[config.mk]
export PLATFORM = ihp-sg13g2
export DESIGN_NAME = bank_read_controller_flat
export DESIGN_NICKNAME = d
export VERILOG_FILES = /design/src/rtl/bank_read_controller_if.sv /design/src/rtl/bank_read_controller.sv /design/src/flat_wrapper.sv
export SDC_FILE = /design/constraint.sdc
export NUM_CORES = 1
export LEC_CHECK = 0
export ABC_AREA = 0
export ABC_CLOCK_PERIOD_IN_PS = 1500
export BUFFER_PORTS_ARGS = -buffer_cell sg13g2_buf_2
export CORE_ASPECT_RATIO = 0.9
export CORE_MARGIN = 20
export CORE_UTILIZATION = 39
export CTS_BUF_LIST = sg13g2_buf_4 sg13g2_buf_8
export DETAILED_ROUTE_END_ITERATION = 12
export PLACE_DENSITY = 0.65
export SLEW_MARGIN = 0
export SYNTH_ARGS = -nofsm -noshare
export SYNTH_HDL_FRONTEND = slang
export SYNTH_SLANG_ARGS = --single-unit
[constraint.sdc]
create_clock -name clk -period 1.5 [get_ports clk]
set_clock_uncertainty 0.1 [all_clocks]
set_input_delay 0.075 -clock clk [delete_from_list [all_inputs] [get_ports clk]]
set_output_delay 0.075 -clock clk [all_outputs]
set_load 0.005 [all_outputs]
[src/rtl/bank_read_controller_if.sv]
// Bus between a read requester/banked memory/response consumer (master)
// and the bank read controller (slave).
interface bank_read_controller_if #(
  parameter int DATA_WIDTH = 8,
  parameter int ADDR_WIDTH = 8
);
  logic [1:0]            bank_sel;
  logic                  req_valid;
  logic                  req_ready;
  logic [ADDR_WIDTH-1:0] req_addr;
  logic                  mem_rd_en;
  logic [1:0]            mem_bank;
  logic [ADDR_WIDTH-1:0] mem_addr;
  logic [DATA_WIDTH-1:0] mem_rd_data;
  logic                  rsp_valid;
  logic                  rsp_ready;
  logic [DATA_WIDTH-1:0] rsp_data;
  logic [1:0]            rsp_bank;
  logic                  bank_switch;
  logic [7:0]            read_count;

  modport master (
    output bank_sel, req_valid, req_addr, mem_rd_data, rsp_ready,
    input  req_ready, mem_rd_en, mem_bank, mem_addr,
           rsp_valid, rsp_data, rsp_bank, bank_switch, read_count
  );

  modport slave (
    input  bank_sel, req_valid, req_addr, mem_rd_data, rsp_ready,
    output req_ready, mem_rd_en, mem_bank, mem_addr,
           rsp_valid, rsp_data, rsp_bank, bank_switch, read_count
  );
endinterface

[src/rtl/bank_read_controller.sv]
// Single-outstanding banked read controller: accept, strobe memory,
// capture the returned word, hold it until the consumer takes it.
module bank_read_controller #(
  parameter int DATA_WIDTH = 8,
  parameter int ADDR_WIDTH = 8
) (
  input  logic                  clk,
  input  logic                  reset_n,
  bank_read_controller_if.slave bus
);

  typedef enum logic [1:0] {IDLE, ISSUE, CAPTURE, RESPOND} state_t;

  state_t                state;
  logic                  req_ready_q;
  logic                  rd_en_q;
  logic [1:0]            bank_q;
  logic [ADDR_WIDTH-1:0] addr_q;
  logic                  rsp_valid_q;
  logic [DATA_WIDTH-1:0] rsp_data_q;
  logic [1:0]            rsp_bank_q;
  logic                  switch_q;
  logic [7:0]            count_q;
  logic [1:0]            prev_bank_q;  // bank of the last accepted request

  // FSM and all registered outputs; req_ready is only raised after the
  // first edge out of reset, so it is a register rather than a decode.
  always_ff @(posedge clk or negedge reset_n) begin
    if (!reset_n) begin
      state       <= IDLE;
      req_ready_q <= 1'b0;
      rd_en_q     <= 1'b0;
      bank_q      <= '0;
      addr_q      <= '0;
      rsp_valid_q <= 1'b0;
      rsp_data_q  <= '0;
      rsp_bank_q  <= '0;
      switch_q    <= 1'b0;
      count_q     <= '0;
      prev_bank_q <= '0;
    end else begin
      case (state)
        IDLE: begin
          req_ready_q <= 1'b1;
          if (bus.req_valid && req_ready_q) begin
            // bank is sampled here only; later bank_sel moves are ignored
            bank_q      <= bus.bank_sel;
            addr_q      <= bus.req_addr;
            rd_en_q     <= 1'b1;
            switch_q    <= (bus.bank_sel != prev_bank_q);
            prev_bank_q <= bus.bank_sel;
            req_ready_q <= 1'b0;
            state       <= ISSUE;
          end
        end
        ISSUE: begin
          rd_en_q  <= 1'b0;
          switch_q <= 1'b0;
          state    <= CAPTURE;
        end
        CAPTURE: begin
          // memory answers the cycle after the strobe
          rsp_data_q  <= bus.mem_rd_data;
          rsp_bank_q  <= bank_q;
          rsp_valid_q <= 1'b1;
          state       <= RESPOND;
        end
        RESPOND: begin
          if (rsp_valid_q && bus.rsp_ready) begin
            rsp_valid_q <= 1'b0;
            req_ready_q <= 1'b1;
            if (count_q != 8'hFF) count_q <= count_q + 8'd1;
            state       <= IDLE;
          end
        end
        default: state <= IDLE;
      endcase
    end
  end

  assign bus.req_ready   = req_ready_q;
  assign bus.mem_rd_en   = rd_en_q;
  assign bus.mem_bank    = bank_q;
  assign bus.mem_addr    = addr_q;
  assign bus.rsp_valid   = rsp_valid_q;
  assign bus.rsp_data    = rsp_data_q;
  assign bus.rsp_bank    = rsp_bank_q;
  assign bus.bank_switch = switch_q;
  assign bus.read_count  = count_q;

endmodule
[src/flat_wrapper.sv]
// flat-port wrapper written by rule: the top's interface ports become plain ports
module bank_read_controller_flat 
#(
  parameter int DATA_WIDTH = 8,
  parameter int ADDR_WIDTH = 8
)
  (clk, reset_n, bus_bank_sel, bus_req_valid, bus_req_addr, bus_mem_rd_data, bus_rsp_ready, bus_req_ready, bus_mem_rd_en, bus_mem_bank, bus_mem_addr, bus_rsp_valid, bus_rsp_data, bus_rsp_bank, bus_bank_switch, bus_read_count);
  bank_read_controller_if #(.DATA_WIDTH(DATA_WIDTH), .ADDR_WIDTH(ADDR_WIDTH)) bus_i ();
  input  logic clk;
  input  logic reset_n;
  input wire logic [$bits(bus_i.bank_sel)-1:0] bus_bank_sel;
  input wire logic [$bits(bus_i.req_valid)-1:0] bus_req_valid;
  input wire logic [$bits(bus_i.req_addr)-1:0] bus_req_addr;
  input wire logic [$bits(bus_i.mem_rd_data)-1:0] bus_mem_rd_data;
  input wire logic [$bits(bus_i.rsp_ready)-1:0] bus_rsp_ready;
  output wire logic [$bits(bus_i.req_ready)-1:0] bus_req_ready;
  output wire logic [$bits(bus_i.mem_rd_en)-1:0] bus_mem_rd_en;
  output wire logic [$bits(bus_i.mem_bank)-1:0] bus_mem_bank;
  output wire logic [$bits(bus_i.mem_addr)-1:0] bus_mem_addr;
  output wire logic [$bits(bus_i.rsp_valid)-1:0] bus_rsp_valid;
  output wire logic [$bits(bus_i.rsp_data)-1:0] bus_rsp_data;
  output wire logic [$bits(bus_i.rsp_bank)-1:0] bus_rsp_bank;
  output wire logic [$bits(bus_i.bank_switch)-1:0] bus_bank_switch;
  output wire logic [$bits(bus_i.read_count)-1:0] bus_read_count;
  assign bus_i.bank_sel = bus_bank_sel;
  assign bus_i.req_valid = bus_req_valid;
  assign bus_i.req_addr = bus_req_addr;
  assign bus_i.mem_rd_data = bus_mem_rd_data;
  assign bus_i.rsp_ready = bus_rsp_ready;
  assign bus_req_ready = bus_i.req_ready;
  assign bus_mem_rd_en = bus_i.mem_rd_en;
  assign bus_mem_bank = bus_i.mem_bank;
  assign bus_mem_addr = bus_i.mem_addr;
  assign bus_rsp_valid = bus_i.rsp_valid;
  assign bus_rsp_data = bus_i.rsp_data;
  assign bus_rsp_bank = bus_i.rsp_bank;
  assign bus_bank_switch = bus_i.bank_switch;
  assign bus_read_count = bus_i.read_count;
  bank_read_controller #(.DATA_WIDTH(DATA_WIDTH), .ADDR_WIDTH(ADDR_WIDTH)) u_core (.clk(clk), .reset_n(reset_n), .bus(bus_i));
endmodule
Word level (Yosys, flattened, before mapping)
Cells that the tools add are included.

Equal/unequal tests: 7. Muxes and demuxes: 12. Reduce and logical (&&, ||, !) cells: 12. $add $sub $neg: 1.

Operators by type and width (number): 2-bit AND reduction (5); 8-bit by 1-bit adder with 8-bit output, second input constant (1); 8-bit != test, second input constant (1); 1-bit case mux with 2 select lines (4); 2-bit case mux with 4 select lines (1); 2-bit nonzero test (3); 1-bit 2-to-1 mux (5); 2-bit equality test, second input constant (2); 2-bit 2-to-1 mux (2); 2-bit by 1-bit != test with 1-bit output, second input constant (2); 3-bit AND reduction (1); 2-bit by 1-bit equality test with 1-bit output, second input constant (1); 1-bit logical AND (2); 2-bit zero test (1); 2-bit != test (1).

Output and inout port bits: 32. Input bits: 22. Flip-flop bits (word level): 34. Logic and storage cells: 42.

Longest topological paths before layout
Gate-level depths: netlist of the first run.

Word-level depth: 3. Mapped depth: 5. Gate-level depth less buffers: 3.

Worst setup path before layout of the first run
No wires, ideal clock.

Kind: register to register. Start: register u_core.state[0]. End: register u_core.count_q[6] (netlist: u_core.bus.read_count[6]). Arrival time: 0.818 ns. Path buffers: 2. Setup time: 0.122 ns. Cell stages (with the launch flop): 6. Required time: 1.278 ns. Period minus slack after synthesis: 1.040 ns. Slack: 0.460 ns. Cell sequence: dfrbpq_1 -> buf_8 -> and4_1 -> buf_8 -> and4_1 -> mux2_1.

Word-level cells in the longest chain between the ends: 2.

RTL lines: from (decl) (line bank_read_controller.sv:14) `state_t state;`; from (signal assigned) (line bank_read_controller.sv:30) `state <= IDLE;`; from (signal assigned) (line bank_read_controller.sv:53) `state <= ISSUE;`; from (signal assigned) (line bank_read_controller.sv:59) `state <= CAPTURE;`; 2-bit equality test (line bank_read_controller.sv:42) `case (state)`; 3-bit AND reduction (no line); to (signal assigned) (line bank_read_controller.sv:72) `if (count_q != 8'hFF) count_q <= count_q + 8'd1;`; to (decl) (line bank_read_controller.sv:23) `logic [7:0] count_q;`.

Every way passes these cells. A chain may end at the register's enable or synchronous reset.

Worst setup path after layout of the first run
Start: register u_core.state[0]. End: register u_core.rsp_data_q[3] (netlist: u_core.bus.rsp_data[3]).

Word-level cells in the longest chain between the ends: 1.

RTL lines: 2-bit equality test (line bank_read_controller.sv:42); to (signal assigned) (line bank_read_controller.sv:63) `rsp_data_q <= bus.mem_rd_data;`; to (decl) (line bank_read_controller.sv:20) `logic [DATA_WIDTH-1:0] rsp_data_q;`.

Every way passes these cells.

==> results of run 1 <==
[synthesized netlist by cell type]
library cell,number,share of area [%]
sg13g2_nor2b_1,1,0.35
sg13g2_a22oi_1,2,0.83
sg13g2_and3_1,1,0.49
sg13g2_buf_2,1,0.35
sg13g2_xor2_1,1,0.56
sg13g2_and4_1,4,2.2
sg13g2_dfrbpq_1,34,64
sg13g2_nand2_1,6,1.7
sg13g2_nand4_1,2,0.83
sg13g2_mux2_1,23,16
sg13g2_a21oi_1,6,2.1
sg13g2_o21ai_1,3,1.0
sg13g2_nand3_1,3,1.0
sg13g2_nand2b_1,2,0.69
sg13g2_buf_4,1,0.56
sg13g2_or2_1,1,0.35
sg13g2_and2_1,1,0.35
sg13g2_nor2_1,3,0.83
sg13g2_a21o_1,4,1.9
sg13g2_inv_1,3,0.63
sg13g2_nand3b_1,1,0.49
sg13g2_xnor2_1,2,1.1
sg13g2_buf_8,2,1.8
[sequential cells by signal, summed over array words and instances, names as in the netlist]
signal                  flops
u_core.bus.mem_addr         8
u_core.bus.mem_bank         2
u_core.state                2
u_core.bus.mem_rd_en        1
u_core.bus.rsp_bank         2
u_core.bus.req_ready        1
u_core.bus.read_count       8
u_core.bus.bank_switch      1
u_core.bus.rsp_valid        1
u_core.bus.rsp_data         8
[per-stage QoR]
step	utilization [%]	cells	power (W)	cell area (sq um)	hold WS, ns
final	58.0	200	0.00317	3580	0.0384
after global placement	50.0	165	0.00270	3090	0.164
after global routing	58.0	200	0.00334	3580	0.0332
after floorplan	-	107	0.00234	2610	0.0720
after CTS	58.0	200	0.00320	3580	0.0359
after detailed placement	50.0	165	0.00272	3090	0.168
[where the power goes]
group	internal (W)	switching [W]
Clock	0.000231	0.000208
Sequential	0.00176	0.000187
Combinational	0.000490	0.000299
Total	0.00248	0.000694
[per-layer routing]
metal   wire, microns  up-vias  global-route usage [%]
Metal5              0        -                       0
Metal4             41        0                       0
Metal3           2080        6                    6.90
Metal2           3120      474                    13.6
Metal1              -      591                       -
[kinds of logic after synthesis]
kind of cell	share of synthesized area, %
xor gates and xnor gates	1.67
DFF	63.8
AOI/OAI and AO/OA	5.90
muxes	16.0
buffers and inverters	3.34
and+or+nand+nor	9.31
[worst max path at each step]
stage	slack, ns	to	from
2_1_floorplan	0.46	u_core.bus.read_count[6]$_DFFE_PN0P_	u_core.state[0]$_DFFE_PN0P_
3_3_place_gp	0.39	u_core.bus.rsp_data[5]$_DFFE_PN0P_	u_core.state[1]$_DFFE_PN0P_
3_5_place_dp	0.31	u_core.bus.rsp_data[3]$_DFFE_PN0P_	u_core.state[0]$_DFFE_PN0P_
4_1_cts	0.32	u_core.bus.rsp_data[3]$_DFFE_PN0P_	u_core.state[0]$_DFFE_PN0P_
5_1_grt	0.25	u_core.bus.rsp_data[3]$_DFFE_PN0P_	u_core.state[1]$_DFFE_PN0P_
6_report	0.33	u_core.bus.rsp_data[3]$_DFFE_PN0P_	u_core.state[0]$_DFFE_PN0P_
[area by class of cell]
| cell class | instances | area [sq um] |
|---|---|---|
| Clock buffer | 9 | 131 |
| Clock inverter | 6 | 32.7 |
| Fill cell | 322 | 2590 |
| Inverter | 3 | 16.3 |
| Multi-Input combinational cell | 66 | 858 |
| Sequential cell | 34 | 1670 |
| Timing Repair Buffer | 82 | 873 |
[layout by cell type, fill, tap and decap left out, drive strengths merged]
cell type,count
a21o,4
a21oi,6
a22oi,2
and2,1
and3,1
and4,4
buf,71
dfrbpq,34
dlygate4sd3,20
inv,9
mux2,23
nand2,6
nand2b,2
nand3,3
nand3b,1
nand4,2
nor2,3
nor2b,1
o21ai,3
or2,1
xnor2,2
xor2,1
[worst reg2reg max path, stage delays in order (launching register included)]
cell             delay [ns]
sg13g2_dfrbpq_1        0.22
sg13g2_buf_1           0.11
sg13g2_nor2_1          0.17
sg13g2_buf_1           0.24
sg13g2_mux2_1          0.21
[timing repair]
item                      CTS  global route
resized for setup           0             0
hold endpoints to repair   22             0
hold buffers               20             0
==> results.md, run 1 <==
- Across the placement rows, the number of tap cells is 0.
- The floorplan step defined a die boundary enclosing 14800 sq um.
- The TritonCTS buffer count is 9.
- Headroom to the max-slew limit came out at 91.2%.
- The combined buffer and inverter count along the critical path is 2.
- The synthesized netlist occupies a cell area of 2610 sq um.
- The largest single stage delay on the critical path is 0.24 ns.
- The max-fanout violation count is 0.
- The path with the worst hold slack has its endpoint at u_core.bus.read_count[0]$_DFFE_PN0P_.
- Counting cells, the worst reg-to-reg path comes to 4.
- The DRC violation count after routing is 0.
- After the last flow step, the layout net total stands at 218.
- The type of element launching the critical path is a flop.
- The final layout contains routed wiring with a total length of 5240 microns.
- The number of antenna violations at the first check in global routing is 0.
- The worst register-to-register path ends at u_core.bus.rsp_data[3]$_DFFE_PN0P_.
- The number of nets handed over by synthesis was 129.
- At the pin with the least slew margin, the transition time is 0.222 ns.
- Walking the worst path, the cells encountered are buf_1 > nor2_1 > buf_1 > mux2_1.
- The mean area per synthesized cell is 24.4 sq um.
- The worst setup slack after layout is 0.328 ns.
- The part of the Yosys area used for sequential elements is 63.8%.
- Once the floorplan was initialized, standard cells occupied 42.3% of the core.
- The number of clock sinks seen by CTS is 34.
- The worst hold path was traced through 4 stages.
- The critical-path cell with the highest stage delay is sg13g2_buf_1.
- In this run the worst path has a maximum fanout of 8.
- The post-CTS setup buffer count is 0.
- After detailed routing, the average wire length per cell comes to 26.2 microns.
- The region available for standard cell placement spans 6170 sq um.
- Summing over every cut layer, the via total after detailed routing is 1071.
- The total track usage is 4.92%.
- The count of pins over their slew limit is 0.
- For this run, the number of Yosys warnings is 1.
- Setup violations remaining at the end of the flow were counted as 0.
- The worst path required time is 1.50 ns.
- The total count of hold-check failures in the final report was 0.
- Setup repair after global routing left no endpoint under its margin.
- STA classifies the critical path endpoint as a flop.
- The first detailed-routing pass ran for 4 iterations.
- The count of nets left with antenna violations once routing finished came out at 0.
- The area added between synthesis and finish is 37.0%.
- In this run, synthesis produced a sequential element count of 34.
- TritonCTS built the clock tree.
- The static power due to leakage is 189 nW.
- In this run the critical register-to-register path is launched from u_core.state[0]$_DFFE_PN0P_.
- The total grt overflow is 0.
- The via count of the first global-routing pass is 1100.
- Of the cells placed in the final design, the portion with a size suffix greater than 1 is 31.0%.
- The routed design could run at a clock period as short as 1.17 ns.
- The global placement routability congestion is 0.510.
- The cell repeated most along the worst path is sg13g2_buf_1.
- Using the TritonRoute via totals, the vias-per-cell ratio works out to 5.36.
- The final sum of negative setup slack is 0 ns.
- The cell count after synthesis is 107.
- The tree is rooted in a sg13g2_buf_4.
- The die boundary height is 118 microns.
- Entering global routing, the biggest net connects 9 pins.
- The H-tree was split into 3 levels.
- Dividing the final minimum period by the clock period gives 78.1%.
- The first global-routing pass estimated 7660 microns of wire.
- The startpoint identified for the worst hold timing path is bus_rsp_ready.
- The start-to-end type of the worst setup path is reg -> reg.
- In this run the count of I/O pins placed on the die edge is 54.
- The half-perimeter wire length after detailed placement is 3980 microns.
- Static timing analysis puts the maximum clock frequency at 853 MHz.
- The worst slack after detailed placement is 0.310 ns.
- The chip width is 126 microns.
- Clock-pin slew was measured on the worst setup and hold paths at 0.04 ns.
- The number of violations of the max-capacitance limit is 0.
- For this design the ratio of total power to cell area is 887 nW/um^2.
- The run finished with clean final reports.
- Data on the critical path arrives at its endpoint at 1.17 ns.
- The number of core rows is 19.
- The longest clock path from root to sink contains 2 buffers.
- Counting distinct cell types in the post-synthesis netlist gives 23.
- The number of I/O port buffers is 53.
- The family of cells with the greatest summed delay on the critical path is buffers and inverters.
- The worst register-to-register path has a setup slack of 0.33 ns.
- For the worst-skew pair, the clock arrives at the later sink with an insertion delay of 0.22 ns.
- The critical path crosses 4 cells after its start point.
- For this block, the initial DRC count from the detailed router was 44.
- The antenna diode count is 0.
- The maximum ir drop on the vdd rail is 5.55 mV.
- The min-delay analysis places its worst path in the category in -> reg.
Power figures use the tool's default switching activity.
==> run 2: changes to the inputs <==
ABC_AREA = 1   (was 0)
ABC_CLOCK_PERIOD_IN_PS = 1200   (was 1500)
clock period = 1.2 ns   (was 1.5 ns; I/O delays follow)
==> run 2 against run 1 <==
  * Largest cell class unchanged
  * First-iteration DRC count is 25% lower
  * Critical path type unchanged
  * Flip-flop and latch count did not move
  * Largest power group unchanged
  * Sequential power up 24%
  * Count of clock-buffer cells in the layout unchanged
==> results.md, run 2 <==
- The maximum clock rate is 890 MHz.
- The cell repeated most along the worst path is sg13g2_nor2_1.
- Summing all flip-flop and latch instances after layout gives 1670 sq um.
- The critical path goes through nor2_1 > inv_1 > nor2_1 > buf_1 > mux2_1.
- The net switching share of the total power is 22.6%.
- The part of the power in combinational logic is 27.7%.
- In the global route stage, overall resource usage came out at 5.32%.
- Among all flip-flop cells after synthesis, the most frequent one is sg13g2_dfrbpq_1.
- The first-pass detailed-route iteration total is 4.
- The total count of hold-check failures in the final report is 0.
- The flow ran to the end, and the final reports show no timing, DRC or antenna violations.
- Entering global routing, the biggest net connects 9 pins.
- The number of violations of the max-capacitance limit is 0.
- The worst pin sits at a relative slew slack of 90.5%.
- The cell count after synthesis is 130.
- The number of buffers between clock root and the deepest sink is 2.
- The clock drives 34 sinks.
- The global routing usage on Metal4 is 0%.
- Wires add up to 5520 microns.
- The worst path required time is 1.21 ns.
- The number of vias per cell is 5.21.
- Dividing the detail-routed wire length by the instance count gives 24.1 microns.
- In this run the worst path has a maximum fanout of 5.
- The detail route stage leaves a number of antenna-violating nets equal to 0.
- The total grt overflow is 0.
- The number of I/O port buffers is 53.
- The TritonCTS clock tree is done.
- The tree is rooted in a sg13g2_buf_4.
- The number of core rows is 19.
- Ranked by total cell area, the synthesized netlist is headed by sg13g2_dfrbpq_1, sg13g2_mux2_1, sg13g2_nand2_1.
- In this run the power spent charging and discharging nets is 0.000926 W.
- Once the floorplan was initialized, standard cells occupied 42.6% of the core.
- The endpoint class of the critical path is a flop.
- After synthesis, the largest area contributor takes up 63.0% of total cell area.
- Summing all multi-input logic gate instances after layout gives 896 sq um.
- The layout has 322 filler cells.
- The transition at the pin with the smallest max-transition slack is 0.238 ns.
- The design received a total of 0 well taps at floorplan.
- The count of vias placed by the detailed router is 1193.
- The critical-path cell with the highest stage delay is sg13g2_dfrbpq_1.
- The clock slew at the register clock pins of the worst setup and hold paths is 0.04 ns.
- The library cell used most frequently in the layout, excluding fill and tap cells, is sg13g2_buf_2.
- The start-to-end type of the worst setup path is reg -> reg.
- The clock network is responsible for 13.5% of the overall power.
- The combined area of all synthesized cells is 2640 sq um.
- On the worst path, the slowest cell contributes a delay of 0.21 ns.
- Summed over all failing endpoints, the final setup total negative slack is 0 ns.
- The number of antenna violations at the first check in global routing is 0.
- The path class of the tightest hold or removal check is reg -> reg.
- In the routed design, unresolved DRC markers number 0.
- After synthesis, the mean cell area works out to 20.3 sq um.
- The max-fanout violation count is 0.
- The overall power after layout is 0.00410 W.
- STA classifies the critical path startpoint as a flop.
- The data arrival time of the worst path is 1.13 ns.
- The part of the Yosys area used for sequential elements is 63.0%.
- The dominant cell type by area after synthesis is sg13g2_dfrbpq_1.
- The core region area is 6210 sq um.
- After synthesis, the netlist uses 17 different library cells.
- In the layout the commonest cells are sg13g2_buf_2, sg13g2_dfrbpq_1, sg13g2_nand2_1.
- The antenna diode count is 0.
- The TritonCTS buffer count is 9.
- Of the cells placed in the final design, the portion with a size suffix greater than 1 is 31.4%.
- The final period utilization is 93.6%.
- Setup repair after global routing left no endpoint under its margin.
- The most common cell in the netlist is sg13g2_dfrbpq_1.
- Setup violations remaining at the end of the flow were counted as 0.
- The global placement routability congestion is 0.515.
- The total of warnings raised by yosys is 1.
- The design internal power is 0.00317 W.
- Power spread over the standard cell area amounts to 1100 nW/um^2.
- For this run, global-route usage on Metal3 was measured as 7.24%.
- From synthesis to final layout, the design area changed by 41.1%.
- The post-synthesis net count is 152.
- The net count of the finished layout is 247.
- The static power due to leakage is 182 nW.
- The half-perimeter wire length after detailed placement is 4170 microns.
- The full die area is 15000 sq um.
- The via count of the first global-routing pass was 1245.
- The flip-flop and latch count after synthesis is 34.
- For the worst-skew pair, the clock arrives at the later sink with an insertion delay of 0.22 ns.
- For this design the top-level I/O count stands at 54.
- Per report_power, the sequential group accounts for 58.8% of the total.
- In this run, the number of DRC markers left after iteration 0 of detailed routing was 33.
- VDD sags by at most 7.69 mV.
- The first global-routing pass estimated 8440 microns of wire.
- The die boundary height is 118 microns.
- Metal2 is the most crowded layer.
- In this run the horizontal extent of the chip is 127 microns.
- For this run, global-route usage on Metal2 was measured as 15.0%.
- The time the worst path needs with I/O delays and setup is 1.12 ns.
- After synthesis, the most frequently instantiated cells are sg13g2_dfrbpq_1, sg13g2_nand2_1, sg13g2_mux2_1, sg13g2_inv_1, sg13g2_o21ai_1.
- The count of pins over their slew limit is 0.
- The maximum level of the CTS H-tree is 3.
[run 2: cell types whose count changed after synthesis, sizes merged, moves of 5 or more]
cell,previous run,this run
a21oi,6,1
inv,3,12
mux2,23,18
nand2,6,27
nand3,3,8
o21ai,3,10
[run 2: critical path, delay by kind of cell, from the launching register on]
family / cells / cell delay [ns]
buffers and inverters: 2 / 0.24
flip-flops: 1 / 0.21
multiplexers: 1 / 0.18
AND/OR/NAND/NOR: 2 / 0.28
[run 2: through the flow]
stage / area, sq um / hold slack, ns / cells / utilization (%) / setup WS, ns
finish: 3730 / 0.201 / 229 / 60.1 / 0.0764
CTS: 3710 / 0.203 / 228 / 59.8 / 0.0502
floorplan: 2640 / 0.0570 / 130 / - / 0.0436
global route: 3730 / 0.218 / 229 / 60.1 / 0.000677
detailed placement: 3200 / 0.143 / 192 / 51.6 / 0.0588
global placement: 3200 / 0.143 / 192 / 51.6 / 0.108
[run 2: repair_timing]
action | in CTS | in global routing
resized for setup | 0 | 5
setup endpoints to repair | 0 | 17
setup buffers | 0 | 1
hold endpoints to repair | 24 | 0
hold buffers | 21 | 0
[run 2: path summary, 6_finish.rpt]
kind | cells past startpoint | from | slack [ns] | end
worst min register to register | 1 | u_core.state[0]$_DFFE_PN0P_ | 0.20 | u_core.state[0]$_DFFE_PN0P_
min in group asynchronous | 2 | reset_n | 0.33 | u_core.bus.rsp_data[3]$_DFFE_PN0P_
worst max register to register | 5 | u_core.state[1]$_DFFE_PN0P_ | 0.08 | u_core.bus.mem_addr[7]$_DFFE_PN0P_
worst min-delay path | 1 | u_core.state[0]$_DFFE_PN0P_ | 0.20 | u_core.state[0]$_DFFE_PN0P_
worst max-delay path | 5 | u_core.state[1]$_DFFE_PN0P_ | 0.08 | u_core.bus.mem_addr[7]$_DFFE_PN0P_
max in group asynchronous | 3 | reset_n | 0.36 | u_core.bus.mem_addr[7]$_DFFE_PN0P_
[run 2: logic make-up after synthesis]
logic type                after synthesis  share of synthesized area (%)
and+or+nand+nor                        48                           15.0
DFF                                    34                           63.0
muxes                                  18                           12.4
buffers and inverters                  14                           3.02
AOI/OAI and AO/OA                      11                           3.78
xor gates and xnor gates                5                           2.75
[run 2: final cells by class]
| class | count | area share (%) |
|---|---|---|
| flip-flops and latches | 34 | 44.8 |
| repair buffers | 86 | 25.0 |
| multi-input cells | 82 | 24.1 |
| clock buffers | 9 | 3.51 |
| inverters | 12 | 1.75 |
| clock inverters | 6 | 0.876 |
[run 2: power groups by stage]
| stage | Clock (W) | Sequential, W | Combinational (W) |
|---|---|---|---|
| after floorplan | 0 | 0.00239 | 0.000583 |
| after global placement | 0 | 0.00241 | 0.00108 |
| after detailed placement | 0 | 0.00243 | 0.00110 |
| after CTS | 0.000569 | 0.00242 | 0.00115 |
| after global routing | 0.000608 | 0.00246 | 0.00126 |
| final | 0.000553 | 0.00241 | 0.00114 |
[run 2: layer usage]
metal | vias to the layer above | wire [microns]
Metal1 | 650 | -
Metal2 | 530 | 3330
Metal3 | 13 | 2140
Metal4 | 0 | 46
Metal5 | - | 0
